`config.mk`:
```
export PLATFORM = ihp-sg13g2
export DESIGN_NAME = mastermind_round_tracker_flat
export DESIGN_NICKNAME = d
export VERILOG_FILES = /design/src/rtl/mastermind_pkg.sv /design/src/rtl/mastermind_round_tracker_if.sv /design/src/rtl/mastermind_hist_ram.sv /design/src/rtl/mastermind_round_tracker.sv /design/src/flat_wrapper.sv
export SDC_FILE = /design/constraint.sdc
export NUM_CORES = 1
export LEC_CHECK = 0
export BUFFER_PORTS_ARGS = -buffer_cell sg13g2_buf_4
export CAP_MARGIN = 10
export CORE_MARGIN = 18
export CORE_UTILIZATION = 34
export CTS_CLUSTER_SIZE = 4
export DETAILED_ROUTE_END_ITERATION = 7
export PLACE_DENSITY = 0.54
export SLEW_MARGIN = 25
export SYNTH_ARGS = -nofsm -noshare
export SYNTH_HDL_FRONTEND = slang
export SYNTH_HIERARCHICAL = 1
export SYNTH_SLANG_ARGS = --single-unit
```
`constraint.sdc`:
```
create_clock -name clk -period 3.6 [get_ports clk]
set_input_delay 0.72 -clock clk [delete_from_list [all_inputs] [get_ports clk]]
set_output_delay 0.72 -clock clk [all_outputs]
set_load 0.1 [all_outputs]
```
`src/rtl/mastermind_pkg.sv`:
```
// Shared definitions for the mastermind round tracker: game state encodings,
// peg geometry and the packed width of one history entry.
package mastermind_pkg;

  localparam int PEGS   = 4;
  localparam int SYM_W  = 3;
  localparam int CNT_W  = 3;
  localparam int HIST_W = PEGS * SYM_W + 2 * CNT_W;

  typedef enum logic [1:0] {
    ST_IDLE    = 2'b00,
    ST_PLAYING = 2'b01,
    ST_WON     = 2'b10,
    ST_LOST    = 2'b11
  } game_state_t;

  // A score is impossible if more pegs are matched than exist.
  function automatic logic score_illegal(input logic [CNT_W-1:0] red,
                                         input logic [CNT_W-1:0] white,
                                         input int pegs);
    logic [CNT_W:0] sum;
    sum = {1'b0, red} + {1'b0, white};
    return (sum > (CNT_W+1)'(pegs)) || ({1'b0, red} > (CNT_W+1)'(pegs));
  endfunction

endpackage

```
`src/rtl/mastermind_round_tracker_if.sv`:
```
// Controller <-> round tracker bundle. master = controller / display side,
// slave = tracker.
interface mastermind_round_tracker_if #(
  parameter int PEGS  = 4,
  parameter int SYM_W = 3
);
  logic                    code_loaded;
  logic                    new_game;
  logic                    result_valid;
  logic [PEGS*SYM_W-1:0]   guess_in;
  logic [2:0]              red_in;
  logic [2:0]              white_in;
  logic                    view_step;
  logic                    guess_en;
  logic [3:0]              round_cnt;
  logic [1:0]              game_state;
  logic [2:0]              view_idx;
  logic [PEGS*SYM_W-1:0]   view_guess;
  logic [2:0]              view_red;
  logic [2:0]              view_white;
  logic                    score_err;

  modport master (
    output code_loaded, new_game, result_valid, guess_in, red_in, white_in,
           view_step,
    input  guess_en, round_cnt, game_state, view_idx, view_guess, view_red,
           view_white, score_err
  );

  modport slave (
    input  code_loaded, new_game, result_valid, guess_in, red_in, white_in,
           view_step,
    output guess_en, round_cnt, game_state, view_idx, view_guess, view_red,
           view_white, score_err
  );
endinterface

```
`src/rtl/mastermind_hist_ram.sv`:
```
// Round history storage: one write port, one registered read port with
// write-first forwarding and a synchronous clear of the read register.
module mastermind_hist_ram #(
  parameter int DEPTH = 8,
  parameter int W     = 18,
  parameter int AW    = 3
) (
  input  logic          clk,
  input  logic          resetn,
  input  logic          we,
  input  logic [AW-1:0] waddr,
  input  logic [W-1:0]  wdata,
  input  logic [AW-1:0] raddr,
  input  logic          clr,
  output logic [W-1:0]  rdata
);

  logic [W-1:0] mem [DEPTH];

  // Storage array; contents are deliberately not reset.
  always_ff @(posedge clk) begin
    if (we) mem[waddr] <= wdata;
  end

  // Registered read; clr forces the readout to zero when nothing is logged.
  always_ff @(posedge clk or negedge resetn) begin
    if (!resetn)                     rdata <= '0;
    else if (clr)                    rdata <= '0;
    else if (we && (waddr == raddr)) rdata <= wdata;
    else                             rdata <= mem[raddr];
  end

endmodule

```
`src/rtl/mastermind_round_tracker.sv`:
```
// Logs each scored guess, counts rounds, declares win/loss and drives a
// scrollable registered history readout.
module mastermind_round_tracker #(
  parameter int MAX_ROUNDS = 8,
  parameter int PEGS       = mastermind_pkg::PEGS,
  parameter int SYM_W      = mastermind_pkg::SYM_W
) (
  input  logic                        clk,
  input  logic                        resetn,
  mastermind_round_tracker_if.slave   bus
);
  import mastermind_pkg::*;

  localparam int GW = PEGS * SYM_W;
  localparam int EW = GW + 2 * CNT_W;

  game_state_t   state;
  logic [3:0]    round_cnt;
  logic [2:0]    view_idx;
  logic          score_err;
  logic          start;
  logic          accept;
  logic          illegal;
  logic          win;
  logic          rd_clr;
  logic [3:0]    view_nxt;
  logic [EW-1:0] rd_data;

  // new_game beats everything else in the same cycle.
  assign start   = (state == ST_IDLE) && bus.code_loaded && !bus.new_game;
  assign accept  = (state == ST_PLAYING) && bus.result_valid && !bus.new_game &&
                   (round_cnt < 4'(MAX_ROUNDS));
  assign illegal = score_illegal(bus.red_in, bus.white_in, PEGS);
  assign win     = (bus.red_in == 3'(PEGS)) && !illegal;
  assign view_nxt = {1'b0, view_idx} + 4'd1;

  // Readout goes to zero with an empty history, including the cycle a game starts.
  assign rd_clr  = (round_cnt == 4'd0) || start;

  // Game FSM, round counter and sticky score error.
  always_ff @(posedge clk or negedge resetn) begin
    if (!resetn) begin
      state     <= ST_IDLE;
      round_cnt <= '0;
      score_err <= 1'b0;
    end else if (bus.new_game) begin
      state <= ST_IDLE;
    end else begin
      case (state)
        ST_IDLE: begin
          if (bus.code_loaded) begin
            state     <= ST_PLAYING;
            round_cnt <= '0;
            score_err <= 1'b0;
          end
        end
        ST_PLAYING: begin
          if (accept) begin
            round_cnt <= round_cnt + 4'd1;
            if (illegal) score_err <= 1'b1;
            if (win)                                     state <= ST_WON;
            else if (round_cnt + 4'd1 == 4'(MAX_ROUNDS)) state <= ST_LOST;
          end
        end
        default: state <= state;
      endcase
    end
  end

  // View pointer: clear on start, follow writes, otherwise scroll with wrap.
  always_ff @(posedge clk or negedge resetn) begin
    if (!resetn)                                 view_idx <= '0;
    else if (start)                              view_idx <= '0;
    else if (accept)                             view_idx <= round_cnt[2:0];
    else if (bus.view_step && round_cnt != 4'd0) view_idx <= (view_nxt == round_cnt) ? 3'd0 : view_nxt[2:0];
  end

  mastermind_hist_ram #(
    .DEPTH (MAX_ROUNDS),
    .W     (EW),
    .AW    (3)
  ) u_hist (
    .clk    (clk),
    .resetn (resetn),
    .we     (accept),
    .waddr  (round_cnt[2:0]),
    .wdata  ({bus.guess_in, bus.red_in, bus.white_in}),
    .raddr  (view_idx),
    .clr    (rd_clr),
    .rdata  (rd_data)
  );

  assign bus.guess_en   = (state == ST_PLAYING);
  assign bus.game_state = state;
  assign bus.round_cnt  = round_cnt;
  assign bus.view_idx   = view_idx;
  assign bus.score_err  = score_err;
  assign {bus.view_guess, bus.view_red, bus.view_white} = rd_data;

endmodule

```
`src/flat_wrapper.sv`:
```
// flat-port wrapper written by rule: the top's interface ports become plain ports
module mastermind_round_tracker_flat import mastermind_pkg::*;
#(
  parameter int MAX_ROUNDS = 8,
  parameter int PEGS       = mastermind_pkg::PEGS,
  parameter int SYM_W      = mastermind_pkg::SYM_W
)
  (clk, resetn, bus_code_loaded, bus_new_game, bus_result_valid, bus_guess_in, bus_red_in, bus_white_in, bus_view_step, bus_guess_en, bus_round_cnt, bus_game_state, bus_view_idx, bus_view_guess, bus_view_red, bus_view_white, bus_score_err);
  mastermind_round_tracker_if #(.PEGS(PEGS), .SYM_W(SYM_W)) bus_i ();
  input  logic clk;
  input  logic resetn;
  input wire logic [$bits(bus_i.code_loaded)-1:0] bus_code_loaded;
  input wire logic [$bits(bus_i.new_game)-1:0] bus_new_game;
  input wire logic [$bits(bus_i.result_valid)-1:0] bus_result_valid;
  input wire logic [$bits(bus_i.guess_in)-1:0] bus_guess_in;
  input wire logic [$bits(bus_i.red_in)-1:0] bus_red_in;
  input wire logic [$bits(bus_i.white_in)-1:0] bus_white_in;
  input wire logic [$bits(bus_i.view_step)-1:0] bus_view_step;
  output wire logic [$bits(bus_i.guess_en)-1:0] bus_guess_en;
  output wire logic [$bits(bus_i.round_cnt)-1:0] bus_round_cnt;
  output wire logic [$bits(bus_i.game_state)-1:0] bus_game_state;
  output wire logic [$bits(bus_i.view_idx)-1:0] bus_view_idx;
  output wire logic [$bits(bus_i.view_guess)-1:0] bus_view_guess;
  output wire logic [$bits(bus_i.view_red)-1:0] bus_view_red;
  output wire logic [$bits(bus_i.view_white)-1:0] bus_view_white;
  output wire logic [$bits(bus_i.score_err)-1:0] bus_score_err;
  assign bus_i.code_loaded = bus_code_loaded;
  assign bus_i.new_game = bus_new_game;
  assign bus_i.result_valid = bus_result_valid;
  assign bus_i.guess_in = bus_guess_in;
  assign bus_i.red_in = bus_red_in;
  assign bus_i.white_in = bus_white_in;
  assign bus_i.view_step = bus_view_step;
  assign bus_guess_en = bus_i.guess_en;
  assign bus_round_cnt = bus_i.round_cnt;
  assign bus_game_state = bus_i.game_state;
  assign bus_view_idx = bus_i.view_idx;
  assign bus_view_guess = bus_i.view_guess;
  assign bus_view_red = bus_i.view_red;
  assign bus_view_white = bus_i.view_white;
  assign bus_score_err = bus_i.score_err;
  mastermind_round_tracker #(.MAX_ROUNDS(MAX_ROUNDS), .PEGS(PEGS), .SYM_W(SYM_W)) u_core (.clk(clk), .resetn(resetn), .bus(bus_i));
endmodule
```
==> results of run 1 <==
## cells in the final DEF (no fill, tap or decap), types with 13 or more instances in the layout
cell / instances
dfrbpq_1: 172
mux2_1: 144
tiehi: 144
buf_1: 68
buf_4: 52
a21oi_1: 42
mux4_1: 36
buf_8: 33
o21ai_1: 28
inv_1: 23
nor2b_1: 21
buf_16: 16
nor2_1: 13
## per-stage QoR
step,power (W),hold slack (ns),cell area [µm²]
floorplan,0.004193,0.2985,15650
global placement,0.004476,0.3083,16230
detailed placement,0.004486,0.3093,16230
CTS,0.006460,0.3185,17800
global route,0.006654,0.3249,17800
finish,0.006412,0.3155,17800
## metal layers
metal	GRT usage (%)	up-vias	routed length, µm
Metal5	0	-	0
Metal4	0.02956	0	248
Metal3	10.08	46	11720
Metal2	14.97	2281	14360
Metal1	-	2630	-
## Yosys cell counts, drive strengths merged
cell type and count:
a21oi 42, a221oi 3, a22oi 3, and2 3, buf 55, dfrbpq 172, inv 11, mux2 144
mux4 36, nand2 8, nand2b 5, nand3 3, nand3b 1, nand4 3, nor2 14, nor2b 21
nor3 3, nor4 4, o21ai 28, or2 3, or3 2, or4 1, tiehi 1, xnor2 3
xor2 2
## state kept, by name, indices dropped and copies added, names as in the netlist
signal / count
u_core/bus.game_state: 2
u_core/u_hist/mem: 144
u_core/u_hist/rdata: 18
u_core/bus.round_cnt: 4
u_core/bus.score_err: 1
u_core/bus.view_idx: 3
## cells by family (layout without fill, tap and decap cells)
kind of cell	Yosys count	after routing	share of synthesized area (%)
buf+inv	66	193	5.077
flops	172	172	57.65
compound gates	76	76	4.865
mux	180	180	27.26
xor+xnor	5	5	0.4965
simple gates	71	71	4.605
other cells	1	144	0.04965
## worst max-delay path: stages (launching register included)
cell      delay [ns]
dfrbpq_1        0.32
buf_1           0.21
buf_1           0.34
buf_1           0.40
mux4_1          0.33
nor2b_1         0.08
a21oi_1         0.07
a21oi_1         0.07
## area by class of cell
cell class | instances | share of cell area (%)
repair buffers | 121 | 7.064
tie cells | 144 | 5.872
clock inverters | 12 | 0.3670
inverters | 11 | 0.3364
multi-input cells | 332 | 30.57
clock buffers | 49 | 8.451
flip-flops and latches | 172 | 47.34
## where the power goes
| group | internal [W] | switching (W) |
|---|---|---|
| Clock | 0.00133 | 0.000632 |
| Sequential | 0.00303 | 0.000120 |
| Combinational | 0.000629 | 0.000666 |
| Total | 0.00499 | 0.00142 |
## path summary, 6_finish.rpt
path / slack (ns) / startpoint / to
max in group asynchronous: 2.63 / resetn / u_core/u_hist/rdata[16]$_DFF_PN0_
hold / removal: 0.32 / u_core/u_hist/mem[0][3]$_DFFE_PP_ / u_core/u_hist/mem[0][3]$_DFFE_PP_
hold reg to reg: 0.32 / u_core/u_hist/mem[0][3]$_DFFE_PP_ / u_core/u_hist/mem[0][3]$_DFFE_PP_
setup / recovery: 1.63 / u_core/bus.view_idx[1]$_DFFE_PN0P_ / u_core/u_hist/rdata[2]$_DFF_PN0_
setup reg to reg: 1.63 / u_core/bus.view_idx[1]$_DFFE_PN0P_ / u_core/u_hist/rdata[2]$_DFF_PN0_
min in group asynchronous: 0.57 / resetn / u_core/bus.view_idx[2]$_DFFE_PN0P_
==> flow_metrics.env, run 1 <==
export IMPL_rsz0062_at_grt="false"
export IMPL_grt_pass1_vias=5600
export IMPL_fillCellCount=2480
export IMPL_cts_resized=0
export IMPL_rows=54
export IMPL_yosysSeqAreaShare_pct=57.65
export IMPL_overflow=0
export IMPL_start_kind="flop"
export IMPL_drv_fanout=1
export IMPL_cts_buffers=49
export IMPL_die_h_um=243.3
export IMPL_syn_inst=571
export IMPL_nWellTaps=0
export IMPL_clock_sinks=172
export IMPL_period_needed_ns=1.969
export IMPL_drt_iter0_drc=190
export IMPL_cap_violations=0
export IMPL_synth_seq_cells=172
export IMPL_place_ws_ns=1.255
export IMPL_first_pass_iters=4
export IMPL_fin_ws_ns=1.631
export IMPL_worst_ep_arrival_time_ns=2.21
export IMPL_ant_nets=0
export IMPL_port_buffers=52
export IMPL_fin_tns_setup_ns=0
export IMPL_fmaxAchievable_ghz=0.5078
export IMPL_clk_latency_ns=0.38
export IMPL_wl_um=26330
export IMPL_grt_pass1_wl_um=41180
export IMPL_maxSlewViolCount=0
export IMPL_synth_area_leaders="dfrbpq_1 (58%), mux2_1 (18%), mux4_1 (9.4%)"
export IMPL_finalClockSkew_ns=0.01323
export IMPL_cts_root_buf="buf_8"
export IMPL_vias=4957
export IMPL_critPathMaxFanout=8
export IMPL_avgRoutedWirePerCell_um=31.31
export IMPL_max_slew_margin_pct=78.18
export IMPL_hold_depth=1
export IMPL_cts_buffer_depth=3
export IMPL_ios=53
export IMPL_die_w_um=243.3
export IMPL_status="finished, violations left"
export IMPL_finish_utilization_pct=42.15
export IMPL_setup_viol=0
export IMPL_synth_top_area_share_pct=57.65
export IMPL_violations="max-fanout violations"
export IMPL_coreArea_um2=42230
export IMPL_dieArea_um2=59210
export IMPL_gp_congestion=0.4485
export IMPL_seqCellArea_um2=8426
export IMPL_yosysWarnings=5
export IMPL_hold_path_class="reg -> reg"
export IMPL_antenna_cells=0
export IMPL_cp_end_kind="flop"
export IMPL_dp_cells=780
export IMPL_crit_type="reg -> reg"
export IMPL_clk_pin_slew_worst_paths_ns=0.03
export IMPL_finalCritPeriodShare_pct=54.70
export IMPL_power_density_nw_per_um2=360.3
export IMPL_syn_area_um2=14620
export IMPL_crit_required_ns=3.84
export IMPL_start_util_pct=34.61
export IMPL_dp_hpwl_um=19280
export IMPL_cts_setup_buffers=0
export IMPL_ir_drop_v=0.002189
export IMPL_drc_errors=0
export IMPL_drive_gt1_share_pct=12.84
export IMPL_via_per_inst=5.894
export IMPL_grt_max_degree=17
export IMPL_p_leak_nw=1641
export IMPL_grtUsageTotal_pct=6.148
export IMPL_reg2reg_depth=7
export IMPL_synthDistinctLibCells=32
export IMPL_antenna_found_initial=0
export IMPL_cts_tree="built"
export IMPL_final_hold_viol_count=0
export IMPL_fin_nets=855
export IMPL_fin_cells=841
export IMPL_worst_pin_slew_ns=0.5470
export IMPL_hold_buffers=0
export IMPL_htreeDepth=5
export IMPL_multiInputGateArea_um2=5441
export IMPL_area_growth_pct=21.77
export IMPL_avgSynthCellArea_um2=25.60
export IMPL_synth_largest_area_cell="dfrbpq_1"
No activity file was read; power rests on OpenSTA's default activity.
==> run 2, diff against run 1 <==
--- a/config.mk
+++ b/config.mk
@@ -5,13 +5,14 @@
 export SDC_FILE = /design/constraint.sdc
 export NUM_CORES = 1
 export LEC_CHECK = 0
+export ABC_AREA = 1
 export BUFFER_PORTS_ARGS = -buffer_cell sg13g2_buf_4
 export CAP_MARGIN = 10
 export CORE_MARGIN = 18
 export CORE_UTILIZATION = 34
 export CTS_CLUSTER_SIZE = 4
 export DETAILED_ROUTE_END_ITERATION = 7
-export PLACE_DENSITY = 0.54
+export PLACE_DENSITY = 0.56
 export SLEW_MARGIN = 25
 export SYNTH_ARGS = -nofsm -noshare
 export SYNTH_HDL_FRONTEND = slang
==> constraint.sdc (replaced) <==
create_clock -name clk -period 1.8 [get_ports clk]
set_input_delay 0.36 -clock clk [delete_from_list [all_inputs] [get_ports clk]]
set_output_delay 0.36 -clock clk [all_outputs]
set_load 0.1 [all_outputs]
==> run 2 against run 1 <==
  * Global-route usage rose by 0.72 points
  * Sequential cell count did not move
  * The flow still finishes with violations (max-fanout violations)
  * Synthesized cell count rose by 74%
  * Critical path depth rose by 6
  * Critical endpoint is now u_core/u_hist/rdata[12]$_DFF_PN0_
  * Sequential power rose by 110%
  * First-iteration DRC count rose by 48%
  * Clock skew fell by 0.0069 ns
  * Clock-buffer cell count did not move
  * Combinational power rose by 140%
  * Routed wire length rose by 21%
  * Synthesized area rose by 6.0%
  * Maximum frequency rose by 31%
  * Critical path type unchanged
==> flow_metrics.env, run 2 <==
export IMPL_cts_tree="built"
export IMPL_ios=53
export IMPL_cts_root_buf="buf_8"
export IMPL_htreeDepth=5
export IMPL_fillCellCount=2828
export IMPL_drc_errors=0
export IMPL_overflow=0
export IMPL_finalCritPeriodShare_pct=83.62
export IMPL_avgSynthCellArea_um2=15.57
export IMPL_finish_utilization_pct=41.95
export IMPL_area_growth_pct=22.16
export IMPL_wl_metal3_um=14840
export IMPL_fin_nets=1315
export IMPL_yosysWarnings=5
export IMPL_multiInputGateArea_um2=5891
export IMPL_clock_sinks=172
export IMPL_max_slew_margin_pct=90.32
export IMPL_via_per_inst=5.457
export IMPL_rsz0062_at_grt="false"
export IMPL_status="finished, violations left"
export IMPL_worst_pin_slew_ns=0.2426
export IMPL_reg2reg_slack_ns=0.29
export IMPL_antenna_cells=0
export IMPL_dr_max_layer_used="Metal4"
export IMPL_r2r_start="u_core/bus.game_state[0]$_DFFE_PN0P_"
export IMPL_fmaxAchievable_ghz=0.6644
export IMPL_start_util_pct=34.34
export IMPL_grt_pass1_wl_um=49240
export IMPL_coreArea_um2=45110
export IMPL_syn_area_um2=15490
export IMPL_fin_ws_ns=0.2949
export IMPL_die_w_um=249.5
export IMPL_cts_buffer_depth=3
export IMPL_crit_required_ns=2.06
export IMPL_critPathMaxFanout=8
export IMPL_cts_buffers=49
export IMPL_rows=56
export IMPL_cap_violations=0
export IMPL_finalClockSkew_ns=0.006355
export IMPL_wl_metal2_um=16220
export IMPL_clk_latency_ns=0.37
export IMPL_grtUsageTotal_pct=6.868
export IMPL_first_pass_iters=5
export IMPL_synth_most_common_cell="nand2_1"
export IMPL_wl_metal4_um=740
export IMPL_hold_path_class="in -> async"
export IMPL_top_register="u_core/u_hist/mem"
export IMPL_cts_setup_buffers=0
export IMPL_power_density_nw_per_um2=717.4
export IMPL_avgRoutedWirePerCell_um=24.45
export IMPL_synth_flop_cell="dfrbpq_1"
export IMPL_seqCellArea_um2=8430
export IMPL_whs_ns=0.2051
export IMPL_final_common_cell="nand2_1"
export IMPL_rr_endpoint="u_core/u_hist/rdata[12]$_DFF_PN0_"
export IMPL_synthDistinctLibCells=28
export IMPL_dieArea_um2=62230
export IMPL_worst_ep_arrival_time_ns=1.76
export IMPL_yosysSeqAreaShare_pct=54.39
export IMPL_synth_common_cells="nand2_1 (322), dfrbpq_1 (172), o21ai_1 (150), nand3_1 (115), nor2_1 (48)"
export IMPL_reg2reg_depth=13
export IMPL_clk_pin_slew_worst_paths_ns=0.03
export IMPL_ir_drop_v=0.02610
export IMPL_maxSlewViolCount=0
export IMPL_period_needed_ns=1.505
export IMPL_setup_viol=0
export IMPL_nWellTaps=0
export IMPL_wl_um=31800
export IMPL_cts_resized=0
export IMPL_dp_hpwl_um=23790
export IMPL_ant_nets=0
export IMPL_port_buffers=52
export IMPL_antenna_found_initial=0
export IMPL_drive_gt1_share_pct=12.22
export IMPL_p_leak_nw=1726
export IMPL_drv_fanout=1
export IMPL_violations="max-fanout violations"
export IMPL_synth_seq_cells=172
export IMPL_cp_end_kind="flop"
export IMPL_synth_top_area_share_pct=54.39
export IMPL_grt_pass1_vias=7388
export IMPL_gp_congestion=0.5057
export IMPL_synth_area_leaders="dfrbpq_1 (54%), nand2_1 (15%), o21ai_1 (8.8%)"
export IMPL_largest_reg_flops=144
export IMPL_die_h_um=249.5
export IMPL_crit_type="reg -> reg"
export IMPL_place_ws_ns=0.1284
export IMPL_vias=7099
export IMPL_drt_iter0_drc=282
export IMPL_final_cell_mix="nand2_1 (322), dfrbpq_1 (170), o21ai_1 (150), tiehi (144), nand3_1 (115)"
export IMPL_grt_max_degree=17
export IMPL_start_kind="flop"
export IMPL_fin_tns_setup_ns=0
export IMPL_hold_buffers=0
export IMPL_reg_largest_list="u_core/u_hist/mem (144), u_core/u_hist/rdata (18), u_core/bus.round_cnt (4)"
export IMPL_final_hold_viol_count=0
export IMPL_syn_inst=995
export IMPL_synth_largest_area_cell="dfrbpq_1"
## run 2: cell count changes after synthesis, moves of 35 or more
cell,before,now
nand2_1,7,322
nand3_1,3,115
nor2_1,13,48
mux4_1,36,0
mux2_1,144,0
o21ai_1,28,150
## run 2: worst max-delay path by stage
stage                                               from                                 end  slack, ns  cells after the start
finish              u_core/bus.game_state[0]$_DFFE_PN0P_   u_core/u_hist/rdata[12]$_DFF_PN0_       0.29                     13
global route        u_core/bus.game_state[0]$_DFFE_PN0P_   u_core/u_hist/mem[7][1]$_DFFE_PP_       0.15                     10
CTS                 u_core/bus.game_state[0]$_DFFE_PN0P_   u_core/u_hist/rdata[12]$_DFF_PN0_       0.26                     13
detailed placement                          bus_new_game   u_core/u_hist/rdata[12]$_DFF_PN0_       0.13                     13
global placement                            bus_new_game  u_core/u_hist/mem[0][11]$_DFFE_PP_       0.16                     10
floorplan           u_core/bus.game_state[0]$_DFFE_PN0P_    u_core/u_hist/rdata[0]$_DFF_PN0_       0.02                     14
## run 2: worst max-delay path: stages (launching register included)
cell	delay (ns)
dfrbpq_2	0.21
inv_4	0.03
nor2_2	0.10
nand4_1	0.21
inv_4	0.08
inv_4	0.03
nor2_2	0.10
nand2_2	0.07
nand2_2	0.04
nand2_2	0.13
buf_8	0.14
buf_4	0.10
o21ai_1	0.09
nor2_1	0.05
## run 2: per-stage QoR
stage          power (W)  area [µm²]  cells
2_1_floorplan   0.008845       16530   1138
3_3_place_gp    0.009717       17350   1240
3_5_place_dp    0.009737       17350   1240
4_1_cts          0.01368       18920   1301
5_1_grt          0.01419       18920   1301
6_report         0.01358       18920   1301
## run 2: final cells by class
type                       instances  area share [%]
inverter                          45           1.505
multi-input combinational        714           31.13
clock inverter                    12          0.3452
timing repair buffer             165           9.003
tie                              144           5.523
sequential                       172           44.54
clock buffer                      49           7.948
## run 2: power by group
part           switching (W)  internal, W
Clock                0.00126      0.00266
Combinational        0.00211      0.00105
Sequential          0.000286      0.00622
## run 2: kinds of logic (layout without fill, tap and decap cells)
group                  Yosys count  count (layout)  synth area share (%)
XOR/XNOR                         5               5                0.4685
flip-flops                     172             172                 54.39
buffers and inverters          108             271                 7.531
other                            1             144               0.04685
AND/OR/NAND/NOR                536             536                 27.38
AO/OA/AOI/OAI                  173             173                 10.18
## run 2: layer usage
metal	up-vias	GRT usage, %
Metal2	3155	15.78
Metal4	0	0.2310
Metal1	3832	-
Metal3	112	11.84
Metal5	-	0
==> run 3, diff against run 2 <==
--- a/config.mk
+++ b/config.mk
@@ -12,7 +12,7 @@
 export CORE_UTILIZATION = 34
 export CTS_CLUSTER_SIZE = 4
 export DETAILED_ROUTE_END_ITERATION = 7
-export PLACE_DENSITY = 0.56
+export PLACE_DENSITY = 0.54
 export SLEW_MARGIN = 25
 export SYNTH_ARGS = -nofsm -noshare
 export SYNTH_HDL_FRONTEND = slang
==> constraint.sdc (replaced) <==
create_clock -name clk -period 1.55 [get_ports clk]
set_input_delay 0.31 -clock clk [delete_from_list [all_inputs] [get_ports clk]]
set_output_delay 0.31 -clock clk [all_outputs]
set_load 0.1 [all_outputs]
==> run 3 against run 2 <==
  * Design area grew 1.3%
  * Total power grew 16%
  * Sequential cell count is the same
  * Sequential power grew 16%
  * Clock skew shrank 0.0014 ns
  * Clock power grew 17%
  * Critical path type unchanged
  * Register-to-register slack lost 0.17 ns
  * Via count shrank 0.46%
  * Combinational power grew 16%
  * The flow still finishes with violations (max-fanout violations)
  * First-iteration DRC count grew 5.7%
  * Routed wire length shrank 1.4%
  * Utilization grew 0.55 points
==> flow_metrics.env, run 3 (same netlist as run 2, synthesis figures left out) <==
export IMPL_wl_um=31350
export IMPL_antenna_cells=0
export IMPL_critPathMaxFanout=7
export IMPL_first_pass_iters=4
export IMPL_final_common_cell="nand2_1"
export IMPL_fin_nets=1321
export IMPL_crit_path_cell_trace="inv_4 -> nor2_2 -> nand4_1 -> buf_2 -> inv_4 -> nand2_2 -> inv_2 -> nand2_1 -> nand2_2 -> nand2_2 -> buf_8 -> buf_1 -> o21ai_1 -> nor2_1"
export IMPL_cpLargestDelayFamily="simple AND/OR/NAND/NOR gates"
export IMPL_crit_required_ns=1.81
export IMPL_worst_pin_slew_ns=0.2383
export IMPL_crit_path_frequent_cell="nand2_2"
export IMPL_period_needed_ns=1.425
export IMPL_reg2reg_depth=14
export IMPL_avgRoutedWirePerCell_um=23.99
export IMPL_area_growth_pct=23.75
export IMPL_finalClockSkew_ns=0.004961
export IMPL_worst_path_buf_inv=6
export IMPL_finalCritPeriodShare_pct=91.94
export IMPL_hold_buffers=0
export IMPL_overflow=0
export IMPL_final_hold_viol_count=0
export IMPL_crit_path_max_incr_delay_ns=0.21
export IMPL_clk_pin_slew_worst_paths_ns=0.03
export IMPL_rows=56
export IMPL_whs_endpoint="u_core/u_hist/rdata[13]$_DFF_PN0_"
export IMPL_violations="max-fanout violations"
export IMPL_cts_root_buf="buf_8"
export IMPL_port_buffers=52
export IMPL_gp_congestion=0.5077
export IMPL_grtUsageTotal_pct=6.803
export IMPL_drv_fanout=1
export IMPL_rr_endpoint="u_core/u_hist/rdata[3]$_DFF_PN0_"
export IMPL_drive_gt1_share_pct=15.61
export IMPL_max_slew_margin_pct=90.50
export IMPL_ir_drop_v=0.02855
export IMPL_start_util_pct=34.34
export IMPL_cp_end_kind="flop"
export IMPL_worst_ep_arrival_time_ns=1.68
export IMPL_start_kind="flop"
export IMPL_ant_nets=0
export IMPL_die_h_um=249.5
export IMPL_p_leak_nw=1706
export IMPL_reg2reg_slack_ns=0.12
export IMPL_fin_ws_ns=0.1249
export IMPL_reg_largest_list="u_core/u_hist/mem (144), u_core/u_hist/rdata (18), u_core/bus.round_cnt (4)"
export IMPL_hold_path_class="in -> reg"
export IMPL_dp_hpwl_um=23620
export IMPL_ios=53
export IMPL_grt_pass1_vias=7424
export IMPL_top_register="u_core/u_hist/mem"
export IMPL_cts_tree="built"
export IMPL_fmaxAchievable_ghz=0.7017
export IMPL_drc_errors=0
export IMPL_status="finished, violations left"
export IMPL_setup_viol=0
export IMPL_r2r_start="u_core/bus.game_state[0]$_DFFE_PN0P_"
export IMPL_place_ws_ns=0.01486
export IMPL_clock_sinks=172
export IMPL_grt_max_degree=17
export IMPL_fin_tns_setup_ns=0
export IMPL_final_cell_mix="nand2_1 (322), dfrbpq_1 (170), o21ai_1 (150), tiehi (144), nand3_1 (115)"
export IMPL_crit_type="reg -> reg"
export IMPL_largest_reg_flops=144
export IMPL_dieArea_um2=62230
export IMPL_cap_violations=0
export IMPL_coreArea_um2=45110
export IMPL_cts_buffers=49
export IMPL_drt_iter0_drc=298
export IMPL_hold_depth=3
export IMPL_holdCritStartpoint="bus_guess_in[7]"
export IMPL_die_w_um=249.5
export IMPL_cts_buffer_depth=3
export IMPL_vias=7066
export IMPL_cp_slowest_cell="dfrbpq_2"
export IMPL_grt_pass1_wl_um=48870
export IMPL_power_density_nw_per_um2=825.0
export IMPL_clk_latency_ns=0.37
export IMPL_nWellTaps=0
export IMPL_via_per_inst=5.406
export IMPL_htreeDepth=5
export IMPL_maxSlewViolCount=0
export IMPL_antenna_found_initial=0
-- run 3: power by group --
part           internal, W  switching, W  total, W
Combinational      0.00125       0.00242   0.00367
Clock              0.00309       0.00150   0.00458
Sequential         0.00722      0.000348   0.00757
Total               0.0116       0.00426    0.0158
-- run 3: layout make-up --
cell class,instances,area (µm²)
clock buffers,49,1504
clock inverters,12,65.32
fillers,2866,25940
flip-flops and latches,172,8430
inverters,45,284.9
tie cells,144,1045
repair buffers,171,1865
multi-input cells,714,5977
-- run 3: layer usage --
layer / wire length (µm) / GRT usage (%) / vias up
Metal2: 16020 / 15.69 / 3144
Metal1: - / - / 3841
Metal3: 14810 / 11.87 / 79
Metal4: 500 / 0 / 2
Metal5: 28 / 0 / -
-- run 3: worst max-delay path by stage --
stage | start | endpoint | slack [ns] | cells after the start
floorplan | u_core/bus.game_state[0]$_DFFE_PN0P_ | u_core/u_hist/rdata[0]$_DFF_PN0_ | -0.23 | 14
global placement | bus_new_game | u_core/u_hist/rdata[15]$_DFF_PN0_ | 0.04 | 12
detailed placement | bus_new_game | u_core/u_hist/mem[2][10]$_DFFE_PP_ | 0.01 | 12
CTS | u_core/bus.game_state[0]$_DFFE_PN0P_ | u_core/u_hist/mem[2][10]$_DFFE_PP_ | 0.07 | 11
global route | u_core/bus.game_state[0]$_DFFE_PN0P_ | u_core/u_hist/rdata[0]$_DFF_PN0_ | -0.02 | 14
finish | u_core/bus.game_state[0]$_DFFE_PN0P_ | u_core/u_hist/rdata[3]$_DFF_PN0_ | 0.12 | 14
-- run 3: timing repair --
| action | 4_1_cts | 5_1_grt |
|---|---|---|
| endpoints found under the setup margin | 0 | 28 |
| resized for setup | 0 | 3 |
| setup buffers | 0 | 1 |
-- run 3: worst register-to-register path, delay by kind of cell (launching register included) --
family / cells / stage delay [ns]
AND/OR/NAND/NOR: 7 / 0.55
buffers and inverters: 6 / 0.46
flip-flops: 1 / 0.21
AO/OA/AOI/OAI: 1 / 0.11
-- run 3: through the flow --
step	instances	util, %	power (W)	instance area (µm²)	hold WS (ns)
floorplan	1138	-	0.01028	16920	0.2662
global placement	1245	38.96	0.01130	17580	0.2759
detailed placement	1245	38.96	0.01131	17580	0.2810
CTS	1306	42.44	0.01592	19150	0.1324
global route	1307	42.50	0.01655	19170	0.1347
finish	1307	42.50	0.01582	19170	0.1563
